## config.mk

```make
export PLATFORM = ihp-sg13g2
export DESIGN_NAME = uart_rx_fifo
export DESIGN_NICKNAME = d
export VERILOG_FILES = /design/src/rtl/uart_rx_fifo.sv
export SDC_FILE = /design/constraint.sdc
export NUM_CORES = 1
export LEC_CHECK = 0
export ABC_AREA = 1
export BUFFER_PORTS_ARGS = -buffer_cell sg13g2_buf_4
export CAP_MARGIN = 20
export CORE_ASPECT_RATIO = 1.1
export CORE_MARGIN = 20
export CORE_UTILIZATION = 40
export DETAILED_ROUTE_END_ITERATION = 12
export PLACE_DENSITY = 0.62
export SYNTH_ARGS = -nofsm -noshare
export SYNTH_HDL_FRONTEND = slang
export SYNTH_SLANG_ARGS = --single-unit
```

## constraint.sdc

```tcl
create_clock -name clk -period 2.2 [get_ports clk]
set_input_delay 0.11 -clock clk [delete_from_list [all_inputs] [get_ports clk]]
set_output_delay 0.11 -clock clk [all_outputs]
set_load 0.01 [all_outputs]
```

## src/rtl/uart_rx_fifo.sv

```systemverilog
// Oversampling UART receiver feeding a show-ahead receive FIFO. The frame is pushed at tick 9 of its last stop bit.
// The drain port uses valid/ready handshaking. A frame that arrives while the FIFO is full is dropped and sets the sticky overrun flag.
module uart_rx_fifo #(
   parameter int DATA_BITS  = 8,
   parameter int FIFO_DEPTH = 16
) (
   input  logic                                 clk,
   input  logic                                 rst,
   input  logic                                 data_tx,
   input  logic [15:0]                          baud_div,
   input  logic [1:0]                           parity_type,
   input  logic                                 stop_bits,
   input  logic                                 rx_ready,
   input  logic                                 clr_err,
   output logic                                 rx_valid,
   output logic [DATA_BITS-1:0]                 rx_data,
   output logic                                 rx_parity_err,
   output logic                                 rx_frame_err,
   output logic                                 rx_break,
   output logic                                 active_flag,
   output logic                                 done_flag,
   output logic                                 overrun,
   output logic [$clog2(FIFO_DEPTH+1)-1:0]      fifo_count
);
   localparam int AW = $clog2(FIFO_DEPTH);
   localparam int CW = $clog2(FIFO_DEPTH+1);
   localparam int EW = DATA_BITS + 3;
   localparam logic [3:0] LAST_BIT = 4'(DATA_BITS - 1);

   localparam logic [2:0] S_IDLE   = 3'd0;
   localparam logic [2:0] S_START  = 3'd1;
   localparam logic [2:0] S_DATA   = 3'd2;
   localparam logic [2:0] S_PARITY = 3'd3;
   localparam logic [2:0] S_STOP   = 3'd4;

   logic                 r_sync1, r_sync2, r_prev;
   logic [2:0]           r_state;
   logic [15:0]          r_baud_cnt, r_div;
   logic [1:0]           r_par;
   logic                 r_stop;
   logic [3:0]           r_tick_cnt, r_bit_cnt;
   logic                 r_s7, r_s8;
   logic [DATA_BITS-1:0] r_shift;
   logic                 r_par_bit, r_ferr, r_any_high;
   logic [EW-1:0]        r_mem [FIFO_DEPTH];
   logic [AW:0]          r_wr_ptr, r_rd_ptr;
   logic                 r_overrun;

   logic          w_start, w_tick, w_maj, w_mid, w_end, w_par_en, w_last_stop;
   logic          w_push, w_perr, w_ferr, w_brk, w_empty, w_full, w_pop, w_wr;
   logic [EW-1:0] w_entry, w_head;

   assign w_start     = (r_state == S_IDLE) && r_prev && !r_sync2;
   assign w_tick      = (r_baud_cnt == r_div);
   assign w_maj       = (r_s7 & r_s8) | (r_s7 & r_sync2) | (r_s8 & r_sync2);
   assign w_mid       = w_tick && (r_tick_cnt == 4'd9);
   assign w_end       = w_tick && (r_tick_cnt == 4'd15);
   assign w_par_en    = (r_par == 2'b01) || (r_par == 2'b10);
   assign w_last_stop = (r_bit_cnt == {3'b000, r_stop});
   assign w_push      = (r_state == S_STOP) && w_mid && w_last_stop;
   // Odd parity expects the XOR of data and parity to be 1, even expects 0.
   assign w_perr      = w_par_en && ((^r_shift ^ r_par_bit) != (r_par == 2'b01));
   assign w_ferr      = r_ferr | ~w_maj;
   assign w_brk       = ~r_any_high & ~w_maj;
   assign w_entry     = {w_brk, w_ferr, w_perr, r_shift};

   always_ff @(posedge clk) begin
      if (rst) begin
         r_sync1    <= 1'b1;
         r_sync2    <= 1'b1;
         r_prev     <= 1'b1;
         r_state    <= S_IDLE;
         r_baud_cnt <= '0;
         r_div      <= '0;
         r_par      <= '0;
         r_stop     <= 1'b0;
         r_tick_cnt <= '0;
         r_bit_cnt  <= '0;
         r_s7       <= 1'b0;
         r_s8       <= 1'b0;
         r_shift    <= '0;
         r_par_bit  <= 1'b0;
         r_ferr     <= 1'b0;
         r_any_high <= 1'b0;
      end else begin
         r_sync1 <= data_tx;
         r_sync2 <= r_sync1;
         r_prev  <= r_sync2;
         if (w_start) begin
            r_baud_cnt <= '0;
            r_div      <= baud_div;
            r_par      <= parity_type;
            r_stop     <= stop_bits;
            r_tick_cnt <= '0;
            r_bit_cnt  <= '0;
            r_ferr     <= 1'b0;
            r_any_high <= 1'b0;
            r_state    <= S_START;
         end else begin
            r_baud_cnt <= w_tick ? 16'd0 : r_baud_cnt + 16'd1;
            if (r_state != S_IDLE && w_tick) begin
               r_tick_cnt <= r_tick_cnt + 4'd1;
               if (r_tick_cnt == 4'd7) r_s7 <= r_sync2;
               if (r_tick_cnt == 4'd8) r_s8 <= r_sync2;
            end
            case (r_state)
               S_IDLE: ;
               S_START: begin
                  if (w_mid && w_maj) r_state <= S_IDLE;
                  else if (w_end)     r_state <= S_DATA;
               end
               S_DATA: begin
                  if (w_mid) begin
                     r_shift    <= {w_maj, r_shift[DATA_BITS-1:1]};
                     r_any_high <= r_any_high | w_maj;
                  end
                  if (w_end) begin
                     if (r_bit_cnt == LAST_BIT) begin
                        r_bit_cnt <= '0;
                        r_state   <= w_par_en ? S_PARITY : S_STOP;
                     end else begin
                        r_bit_cnt <= r_bit_cnt + 4'd1;
                     end
                  end
               end
               S_PARITY: begin
                  if (w_mid) begin
                     r_par_bit  <= w_maj;
                     r_any_high <= r_any_high | w_maj;
                  end
                  if (w_end) r_state <= S_STOP;
               end
               S_STOP: begin
                  if (w_mid) begin
                     r_ferr     <= w_ferr;
                     r_any_high <= r_any_high | w_maj;
                     // Leave mid-bit so a back-to-back start edge is not missed.
                     if (w_last_stop) r_state <= S_IDLE;
                  end else if (w_end) begin
                     r_bit_cnt <= r_bit_cnt + 4'd1;
                  end
               end
               default: r_state <= S_IDLE;
            endcase
         end
      end
   end

   assign w_empty = (r_wr_ptr == r_rd_ptr);
   assign w_full  = (r_wr_ptr[AW-1:0] == r_rd_ptr[AW-1:0]) && (r_wr_ptr[AW] != r_rd_ptr[AW]);
   assign w_pop   = !w_empty && rx_ready;
   assign w_wr    = w_push && (!w_full || w_pop);
   assign w_head  = r_mem[r_rd_ptr[AW-1:0]];

   always_ff @(posedge clk) begin
      if (w_wr) r_mem[r_wr_ptr[AW-1:0]] <= w_entry;
   end

   always_ff @(posedge clk) begin
      if (rst) begin
         r_wr_ptr  <= '0;
         r_rd_ptr  <= '0;
         r_overrun <= 1'b0;
      end else begin
         if (w_wr)  r_wr_ptr <= r_wr_ptr + 1'b1;
         if (w_pop) r_rd_ptr <= r_rd_ptr + 1'b1;
         if (w_push && w_full && !w_pop) r_overrun <= 1'b1;
         else if (clr_err)               r_overrun <= 1'b0;
      end
   end

   assign rx_valid      = !w_empty;
   assign rx_data       = rx_valid ? w_head[DATA_BITS-1:0] : '0;
   assign rx_parity_err = rx_valid & w_head[DATA_BITS];
   assign rx_frame_err  = rx_valid & w_head[DATA_BITS+1];
   assign rx_break      = rx_valid & w_head[DATA_BITS+2];
   assign active_flag   = (r_state != S_IDLE);
   assign done_flag     = w_push;
   assign overrun       = r_overrun;
   assign fifo_count    = CW'(r_wr_ptr - r_rd_ptr);
endmodule

```

==> results.md, run 1 <==
- Vias in the first global route: 10490
- Post-CTS setup buffers: 0
- Ys Warns: 1
- Sequential element share of the synthesized area: 52.78%
- Row cnt: 66
- RR Startpoint: r_baud_cnt[10]
- CP Class: register to output pin
- Share of post-route cells with drive strength above 1: 9.067%
- Die span in x: 271.0 µm
- Pre-antenna DRT Iters: 4
- Post-CTS Hold Fix Bufs: 9
- FILL cells: 3409
- Die area: 79720 µm²
- Routed via count: 10440
- Post-route DRC violation count: 0
- CP max FO: 8
- Placed cell count: 1877
- Flop2flop setup slack: 0.32 ns
- Min-delay src: parity_type[0]
- Clk slew on worst S/H paths: 0.03 ns
- Routed len/inst: 22.82 µm
- Tot GR Track Use: 7.365%
- Core area: 57480 µm²
- CTS H-tree depth: 3
- Design Area, Final: 27580 µm²
- Root Driver: buf_8
- Fin Setup TNS: 0 ns
- WL final: 44040 µm
- Worst IR drop on VDD: 9353 µV
- Avg Cell Area, Syn: 15.09 µm²
- Cts bufs inserted: 41
- Tap Count: 0
- Least-Margin Pin Slew: 0.3446 ns
- Pins over their fanout limit: 0
- CTS Sinks: 253
- Critical Path RT: 2.09 ns
- Worst Path Arrival: 1.88 ns
- FF-to-FF End: r_mem[9][4]
- Non-Filler Instances: 1930
- Fin crit share: 90.33%
- Final Hold Violating Endpoints: 0
- GRT overflow: 0
- First-pass GRT wire length: 69390 µm
- Via-to-Cell Ratio: 5.409
- Final Max Slew Viols: 0
- Starting Density: 40.86%
- #FFs+latches synth: 253
- Initial antenna violation count: 0
- Synth unique cells: 31
- Final GP Congestion: 0.4986
- Dpl cell area: 25720 µm²
- Worst hold margin: 0.03196 ns
- CTS tree: done
- DRT iter0 DRCs: 496
- Synthesized area: 23480 µm²
- Hold WC Path Type: primary input to register
- # nets final: 1955
- Final min period: 1.987 ns
- Status: complete, no violations
- Layout Skew: 0.01349 ns
- Hold endpoint: r_par[0]
- Crit start category: register
- Post-Synthesis Cells: 1556
- Max Cap Violations: 0
- CP Capture Type: output pin
- Setup violators final: 0
- Worst-skew pair later-pin latency: 0.30 ns
- P per Cell Area: 370.9 nW/µm²
- Max_slew headroom: 86.26%
- Die Height: 294.1 µm
- Post-cts resize count: 0
- Area growth syn-to-layout: 17.46%
- Leak Pwr: 2007 nW
- Diodes inserted: 0
- FMAX: 503.2 MHz
- Ys flop type: dfrbpq_1
- R2R cell count: 15
- Largest net degree at the start of global routing: 9
- Io pins: 44
- RSZ-0062 raised after global routing: no
- Routed Antenna Nets: 0
- Final HPWL DP: 33560 µm
- IO Port Bufs: 43
- Hold Path Depth: 3
- Longest Clk Path Bufs: 3
-- report_power, final --
group	switching [mW]	internal [mW]	total, mW
logic	0.315	0.180	0.496
clock network	1.34	2.44	3.79
registers	0.0458	5.90	5.95
-- critical path: stages (launching register included) --
cell,delay (ns)
dfrbpq_1,0.23
inv_2,0.07
nor2_1,0.05
nor2_1,0.12
nand2_1,0.07
nor3_1,0.13
nand2_1,0.24
inv_1,0.22
buf_1,0.23
nor3_1,0.13
buf_4,0.10
-- metrics by stage --
step / setup WS (ns) / utilization, % / power, mW
detailed placement: 0.3006 / 44.74 / 6.471
global placement: 0.3582 / 44.74 / 6.462
finish: 0.2128 / 47.99 / 10.23
global route: 0.04730 / 47.99 / 10.54
floorplan: 0.7062 / - / 6.326
CTS: 0.2021 / 47.93 / 10.29
-- Yosys cell counts, types with 24 or more instances --
cell type | instances | area share, %
inv_1 | 248 | 5.7
a221oi_1 | 37 | 2.3
dfrbpq_1 | 253 | 53
buf_1 | 60 | 1.9
buf_8 | 24 | 2.4
nor2_2 | 28 | 1.3
nand2_2 | 32 | 1.5
a21oi_1 | 141 | 5.4
o21ai_1 | 227 | 8.8
nor2_1 | 68 | 2.1
nor3_1 | 60 | 2.3
nand2_1 | 272 | 8.4
-- how the worst max path moves through the flow --
stage | from | end | depth (start not counted)
final | r_wr_ptr[3] | rx_frame_err | 10
after global routing | register | rx_data[5] | 9
after CTS | register | rx_frame_err | 8
after detailed placement | r_baud_cnt[10] | r_mem[0][6] | 15
after global placement | r_baud_cnt[1] | r_mem[1][4] | 15
after floorplan | r_baud_cnt[0] | r_mem[14][3] | 15
-- kinds of logic after synthesis --
group | synth area share (%)
xor+xnor | 1.854
other cells | 0.03090
buf+inv | 11.23
simple gates | 17.50
compound gates | 16.61
flops | 52.78
-- area by class of cell --
type	count	area, µm²	area share [%]
clock buffer	42	1687	6.117
inverter	257	1422	5.157
multi-input combinational	940	8446	30.62
sequential	253	12390	44.93
tie	253	1836	6.657
timing repair buffer	185	1798	6.518
-- placed cells by master (no fill, tap or decap), types with 28 or more instances in the layout --
cell type  netlist  final
nand2_1        272    272
nor2_2          28     28
nor2_1          68     68
nor3_1          60     60
tiehi            1    253
dfrbpq_1       253    253
inv_1          248    248
buf_1           60    118
buf_16           0     32
buf_4            4     44
a221oi_1        37     37
o21ai_1        227    227
nand2_2         32     32
a21oi_1        141    141
-- layer usage --
metal / track usage (%) / vias to the layer above / share of wire, % / routed length [µm]
Metal4: 0.04909 / 0 / 2.3 / 1034
Metal5: 0 / - / 0 / 0
Metal1: - / 5672 / - / -
Metal2: 18.29 / 4592 / 54 / 23590
Metal3: 11.81 / 175 / 44 / 19410
-- flip-flops by register name, summed over array words and instances (netlist names), 2 cells and up, named ones only --
signal	count
r_par	2
r_bit_cnt	4
r_shift	8
r_wr_ptr	5
r_mem	176
r_state	3
r_tick_cnt	4
r_rd_ptr	5
r_div	16
r_baud_cnt	16
(Power assumes the default switching activity.)
==> inputs of run 2 (changes only) <==
Settings changed: PLACE_DENSITY 0.62 to 0.64, SKIP_CTS_REPAIR_TIMING set to 1.
Clock period 2.2 ns to 1.8 ns, I/O delays scaled along.
==> run 2 against run 1 <==
Compared with the run above:
- critical path type is now register to register
- sequential power up 22%
- setup slack worse by 0.12 ns
- power up 22%
==> results.md, run 2 (synthesis gave the netlist of run 1 again) <==
- CP max FO: 8 (unchanged)
- Tap Count: 0 (unchanged)
- Flop pwr share: 58.1% (about the same)
- Max_slew headroom: 87.34% (was 86.26%)
- Psw: 2.072 mW (was 1.701 mW)
- Crit start category: register (unchanged)
- CP Class: register to register (was register to output pin)
- Sw Share: 16.56% (was 16.63%)
- Final Hold Violating Endpoints: 0 (unchanged)
- CTS H-tree depth: 3 (unchanged)
- Core Util, Final: 50.04% (was 47.99%)
- Initial antenna violation count: 0 (unchanged)
- P per Cell Area: 435.0 nW/µm² (was 370.9 nW/µm²)
- # nets final: 2025 (was 1955)
- Worst Path Arrival: 1.87 ns (was 1.88 ns)
- Tot GR Track Use: 7.039% (was 7.365%)
- Worst-skew pair later-pin latency: 0.30 ns (about the same)
- FF-to-FF End: r_mem[12][0] (was r_mem[9][4])
- Area growth syn-to-layout: 22.48% (was 17.46%)
- Row cnt: 66 (unchanged)
- Post-route DRC violation count: 0 (unchanged)
- Diodes inserted: 0 (unchanged)
- GRT overflow: 0 (unchanged)
- Share of post-route cells with drive strength above 1: 13.05% (was 9.067%)
- IO Port Bufs: 43 (unchanged)
- Pins over their fanout limit: 0 (unchanged)
- Final Max Slew Viols: 0 (unchanged)
- Vias in the first global route: 10530 (was 10490)
- Design Area, Final: 28760 µm² (was 27580 µm²)
- CTS Sinks: 253 (unchanged)
- Dpl cell area: 26080 µm² (was 25720 µm²)
- Longest Clk Path Bufs: 3 (unchanged)
- Least-Margin Pin Slew: 0.3174 ns (was 0.3446 ns)
- Combinational fraction of design power: 5.0% (was 4.8%)
- Routed Antenna Nets: 0 (unchanged)
- Critical Path RT: 1.97 ns (was 2.09 ns)
- Core area: 57480 µm² (unchanged)
- Pre-antenna DRT Iters: 5 (was 4)
- FMAX: 585.7 MHz
- Final GP Congestion: 0.4959 (was 0.4986)
- Hold WC Path Type: primary input to register (unchanged)
- Status: complete, no violations (unchanged)
- Max Cap Violations: 0 (unchanged)
- Routed len/inst: 21.61 µm (was 22.82 µm)
- Internal power: 10.44 mW (was 8.526 mW)
- Die Height: 294.1 µm (unchanged)
- Largest net degree at the start of global routing: 9 (unchanged)
- Most common cell after layout, fill and taps aside: nand2_1 (unchanged)
- Min-delay src: baud_div[1] (was parity_type[0])
- WL final: 43220 µm (was 44040 µm)
- RR Startpoint: r_baud_cnt[6] (was r_baud_cnt[10])
- Root Driver: buf_8 (unchanged)
- Most frequent cells in the layout: nand2_1, tiehi, inv_1 (was nand2_1, dfrbpq_1, tiehi)
- First-pass GRT wire length: 67150 µm (was 69390 µm)
- Clock power share: 36.9% (was 37.0%)
- Hold endpoint: r_div[1] (was r_par[0])
- Routed via count: 10580 (was 10440)
- Largest register FFs: 176 (unchanged)
- Leak Pwr: 1949 nW (was 2007 nW)
- Layout Skew: 0.006788 ns (was 0.01349 ns)
- CTS tree: done (unchanged)
- Cts bufs inserted: 41 (unchanged)
- Clk slew on worst S/H paths: 0.02 ns (was 0.03 ns)
- DRT iter0 DRCs: 443 (was 496)
- Final HPWL DP: 32820 µm (was 33560 µm)
- R2R cell count: 17 (was 15)
- Via-to-Cell Ratio: 5.288 (was 5.409)
- Die span in x: 271.0 µm (unchanged)
- Worst IR drop on VDD: 17250 µV (was 9353 µV)
- Hold Path Depth: 3 (unchanged)
- Setup violators final: 0 (unchanged)
- Io pins: 44 (unchanged)
- RSZ-0062 raised after global routing: yes (was no)
- Flop2flop setup slack: 0.09 ns (was 0.32 ns)
- Fin crit share: 94.85%
- Final min period: 1.707 ns
- Die area: 79720 µm² (unchanged)
- Starting Density: 40.86% (unchanged)
- CP Capture Type: register (was output pin)
==> run 2: area by class of cell <==
| cell class | instances | area (µm²) |
|---|---|---|
| multi-input cells | 940 | 8537 |
| flip-flops and latches | 253 | 12410 |
| fillers | 3386 | 28720 |
| tie cells | 253 | 1836 |
| repair buffers | 255 | 2863 |
| inverters | 257 | 1428 |
| clock buffers | 42 | 1687 |
==> run 2: metal layers <==
metal / share of wire, % / wire length [µm] / GRT usage [%]
Metal5: 0.10 / 44 / 0
Metal4: 1.9 / 812 / 0.01091
Metal3: 43 / 18730 / 11.47
Metal2: 55 / 23630 / 17.28
==> run 2: power by group through the flow <==
stage / logic, mW / clock network, mW / registers (mW)
after global routing: 0.714 / 4.89 / 7.28
after global placement: 0.579 / 0 / 7.32
after floorplan: 0.424 / 0 / 7.31
after CTS: 0.589 / 4.70 / 7.27
after detailed placement: 0.586 / 0 / 7.32
final: 0.624 / 4.62 / 7.27
==> run 2: worst max path at each step <==
stage	cells past startpoint	slack [ns]	start	to
after floorplan	15	0.31	r_baud_cnt[0]	r_mem[14][3]
after detailed placement	15	0.04	r_baud_cnt[6]	r_mem[12][0]
final	17	0.09	r_baud_cnt[6]	r_mem[12][0]
after CTS	8	-0.11	register	rx_frame_err
after global placement	12	0.06	r_baud_cnt[0]	r_wr_ptr[4]
after global routing	17	-0.02	r_baud_cnt[6]	r_mem[12][4]
==> run 2: per-stage QoR <==
stage	TNS, ns	instances	hold slack (ns)	total power [mW]	setup slack (ns)
2_1_floorplan	0	1808	0.1487	7.732	0.3062
3_3_place_gp	0	1893	0.2418	7.898	0.06476
3_5_place_dp	0	1893	0.2456	7.907	0.03636
4_1_cts	-0.2538	1935	-0.09183	12.55	-0.1065
5_1_grt	-0.05569	2000	0.005086	12.88	-0.01572
6_report	0	2000	0.02582	12.51	0.09270
==> run 2: worst max-delay path, stage by stage (launching register included) <==
cell      delay, ns
dfrbpq_2       0.19
xnor2_1        0.13
nand2_1        0.09
nor2_2         0.06
nand2_2        0.06
nor2_2         0.10
and2_2         0.14
nand2_2        0.05
nor2b_2        0.06
nand2_2        0.08
inv_4          0.07
nand2_2        0.10
buf_1          0.10
nor2_2         0.07
buf_8          0.11
buf_8          0.08
nand2_1        0.06
o21ai_1        0.05
==> inputs of run 3 (changes only) <==
Settings changed: ABC_AREA 1 to not set, CTS_CLUSTER_SIZE set to 4.
==> run 3 against run 2 <==
Compared with the run above:
- the run now ends with fanout limit unresolved
- critical path type is now register to output pin
- first-iteration DRC count shrank 40%
- highest routed layer is now Metal4
- cell count shrank 28%
- routed wire length is 12% lower
==> results.md, run 3 <==
- Final Max Slew Viols: 0 (unchanged)
- Min-delay src: rst (was baud_div[1])
- Worst IR drop on VDD: 10590 µV (was 17250 µV)
- Root Driver: buf_8 (unchanged)
- FMAX: 573.5 MHz (was 585.7 MHz)
- Tot GR Track Use: 6.512% (was 7.039%)
- Routed Antenna Nets: 0 (unchanged)
- #FFs+latches synth: 253 (unchanged)
- Hold WC Path Type: primary input to register (unchanged)
- Die span in x: 267.2 µm (was 271.0 µm)
- P per Cell Area: 571.8 nW/µm² (was 435.0 nW/µm²)
- Synth top cells by count: dfrbpq_1, mux2_1, nand2_1 (was nand2_1, dfrbpq_1, inv_1)
- Starting Density: 40.73% (was 40.86%)
- Core area: 55780 µm² (was 57480 µm²)
- Non-Filler Instances: 1443 (was 2000)
- Final Hold Violating Endpoints: 0 (unchanged)
- Max Cap Violations: 0 (unchanged)
- CP Class: register to output pin (was register to register)
- Largest net degree at the start of global routing: 17 (was 9)
- Critical Path RT: 1.71 ns (was 1.97 ns)
- Synth unique cells: 31 (unchanged)
- Layout Skew: 0.01282 ns (was 0.006788 ns)
- Diodes inserted: 0 (unchanged)
- Ys Warns: 1 (unchanged)
- FF-to-FF End: r_mem[8][6] (was r_mem[12][0])
- Placed cell count: 1327 (was 1893)
- CTS H-tree depth: 4 (was 3)
- Largest area contributor in the netlist: dfrbpq_1 (unchanged)
- Most common cell after layout, fill and taps aside: tiehi (was nand2_1)
- Via-to-Cell Ratio: 5.615 (was 5.288)
- Top-count cell post-synth: dfrbpq_1 (was nand2_1)
- Io pins: 44 (unchanged)
- Final GP Congestion: 0.4953 (was 0.4959)
- Status: finished, violations left (was complete, no violations)
- RSZ-0062 raised after global routing: yes (unchanged)
- Die area: 77480 µm² (was 79720 µm²)
- CTS tree: done (unchanged)
- Flop2flop setup slack: 0.11 ns (was 0.09 ns)
- Core Util, Final: 52.69% (was 50.04%)
- Initial antenna violation count: 0 (unchanged)
- Cts bufs inserted: 81 (was 41)
- CP max FO: 4 (was 8)
- Share of post-route cells with drive strength above 1: 13.72% (was 13.05%)
- Post-synth top area share: 54.56% (was 52.78%)
- Fin crit share: 96.88% (was 94.85%)
- # nets final: 1467 (was 2025)
- Final HPWL DP: 28230 µm (was 32820 µm)
- R2R cell count: 9 (was 17)
- Most frequent cells in the layout: tiehi, dfrbpq_1, mux2_1 (was nand2_1, tiehi, inv_1)
- Die Height: 290.0 µm (was 294.1 µm)
- Area growth syn-to-layout: 29.37% (was 22.48%)
- CP Capture Type: output pin (was register)
- Fin Setup TNS: 0 ns (unchanged)
- Tap Count: 0 (unchanged)
- IO Port Bufs: 43 (unchanged)
- Ranking of synthesized cells by area: dfrbpq_1, mux2_1, mux4_1 (was dfrbpq_1, o21ai_1, nand2_1)
- Final min period: 1.744 ns (was 1.707 ns)
- WL final: 37900 µm (was 43220 µm)
- Synthesized area: 22720 µm² (was 23480 µm²)
- Crit start category: register (unchanged)
- Dpl cell area: 25220 µm² (was 26080 µm²)
- CTS Sinks: 253 (unchanged)
- Clk slew on worst S/H paths: 0.02 ns (about the same)
- Post-Synthesis Cells: 1009 (was 1556)
- Vias in the first global route: 8902 (was 10530)
- Failing checks: fanout limit
- Hold endpoint: r_tick_cnt[0] (was r_div[1])
- Largest register FFs: 176 (unchanged)
- Leak Pwr: 1879 nW (was 1949 nW)
- Sequential element share of the synthesized area: 54.56% (was 52.78%)
- Max_slew headroom: 85.50% (was 87.34%)
- Row cnt: 65 (was 66)
- Pre-antenna DRT Iters: 4 (was 5)
- Hold Path Depth: 3 (unchanged)
- DRT iter0 DRCs: 267 (was 443)
- Longest Clk Path Bufs: 3 (unchanged)
- Worst-skew pair later-pin latency: 0.39 ns (was 0.30 ns)
- Routed via count: 8102 (was 10580)
- Least-Margin Pin Slew: 0.3636 ns (was 0.3174 ns)
- RR Startpoint: r_baud_cnt[6] (unchanged)
- Post-place setup slack: 0.09037 ns (was 0.03636 ns)
- Worst Path Arrival: 1.65 ns (was 1.87 ns)
- Setup violators final: 0 (unchanged)
- Pins over their fanout limit: 1 (was 0)
- Ys flop type: dfrbpq_1 (unchanged)
- Avg Cell Area, Syn: 22.52 µm² (was 15.09 µm²)
- GRT overflow: 0 (unchanged)
- Design Area, Final: 29390 µm² (was 28760 µm²)
- Final WS setup: 0.05620 ns (was 0.09270 ns)
- Routed len/inst: 26.27 µm (was 21.61 µm)
- First-pass GRT wire length: 59950 µm (was 67150 µm)
- Post-route DRC violation count: 0 (unchanged)
run 3: changes by cell type after synthesis, sizes merged, moves of 15 or more:
| cell | before | now |
|---|---|---|
| a221oi | 37 | 0 |
| o21ai | 227 | 55 |
| mux2 | 0 | 142 |
| nand2 | 304 | 104 |
| mux4 | 0 | 55 |
| xor2 | 7 | 26 |
| nor3 | 64 | 13 |
| xnor2 | 23 | 38 |
| inv | 257 | 7 |
| nor2 | 96 | 51 |
| nand4 | 2 | 33 |
| a21oi | 141 | 32 |
run 3: how the worst max path moves through the flow:
| stage | start | endpoint | cells after the start |
|---|---|---|---|
| floorplan | r_baud_cnt[10] | r_wr_ptr[2] | 8 |
| global placement | r_baud_cnt[13] | r_mem[11][7] | 9 |
| detailed placement | r_baud_cnt[13] | r_mem[6][7] | 8 |
| CTS | r_tick_cnt[0] | done_flag | 6 |
| global route | r_baud_cnt[6] | done_flag | 6 |
| finish | r_baud_cnt[6] | done_flag | 6 |
run 3: final cells by class:
cell class | count | area [µm²]
Sequential cell | 253 | 12400
Timing Repair Buffer | 206 | 2478
Tie cell | 253 | 1836
Clock inverter | 2 | 12.70
Inverter | 7 | 38.10
Clock buffer | 81 | 3652
Multi-Input combinational cell | 641 | 8972
Fill cell | 2947 | 26390
run 3: cells by family after synthesis:
logic type      Yosys count  synth area share [%]
compound gates           91                 3.698
buf+inv                 114                 6.030
flops                   253                 54.56
mux                     197                 20.57
other cells               1               0.03195
xor+xnor                 64                 4.089
simple gates            289                 11.03
run 3: worst max-delay path, stage by stage, from the launching register on:
cell,delay [ns]
dfrbpq_1,0.22
xnor2_1,0.12
nand4_1,0.20
nor3_1,0.19
nand4_1,0.23
nor3_2,0.17
buf_4,0.14
run 3: per-layer routing:
layer | wire length, µm | global-route usage (%)
Metal2 | 20660 | 15.87
Metal3 | 16880 | 10.66
Metal4 | 362 | 0.03890
Metal5 | 0 | 0
run 3: report_power, final:
| part | switching (mW) | internal [mW] |
|---|---|---|
| clock | 2.31 | 6.47 |
| sequential | 0.0142 | 7.66 |
| combinational | 0.213 | 0.137 |
run 3: metrics by stage:
stage,hold WS (ns),power (mW)
after floorplan,0.1952,7.989
after global placement,0.2616,8.021
after detailed placement,0.2644,8.024
after CTS,-0.1476,16.83
after global routing,0.02676,17.21
final,0.03343,16.80
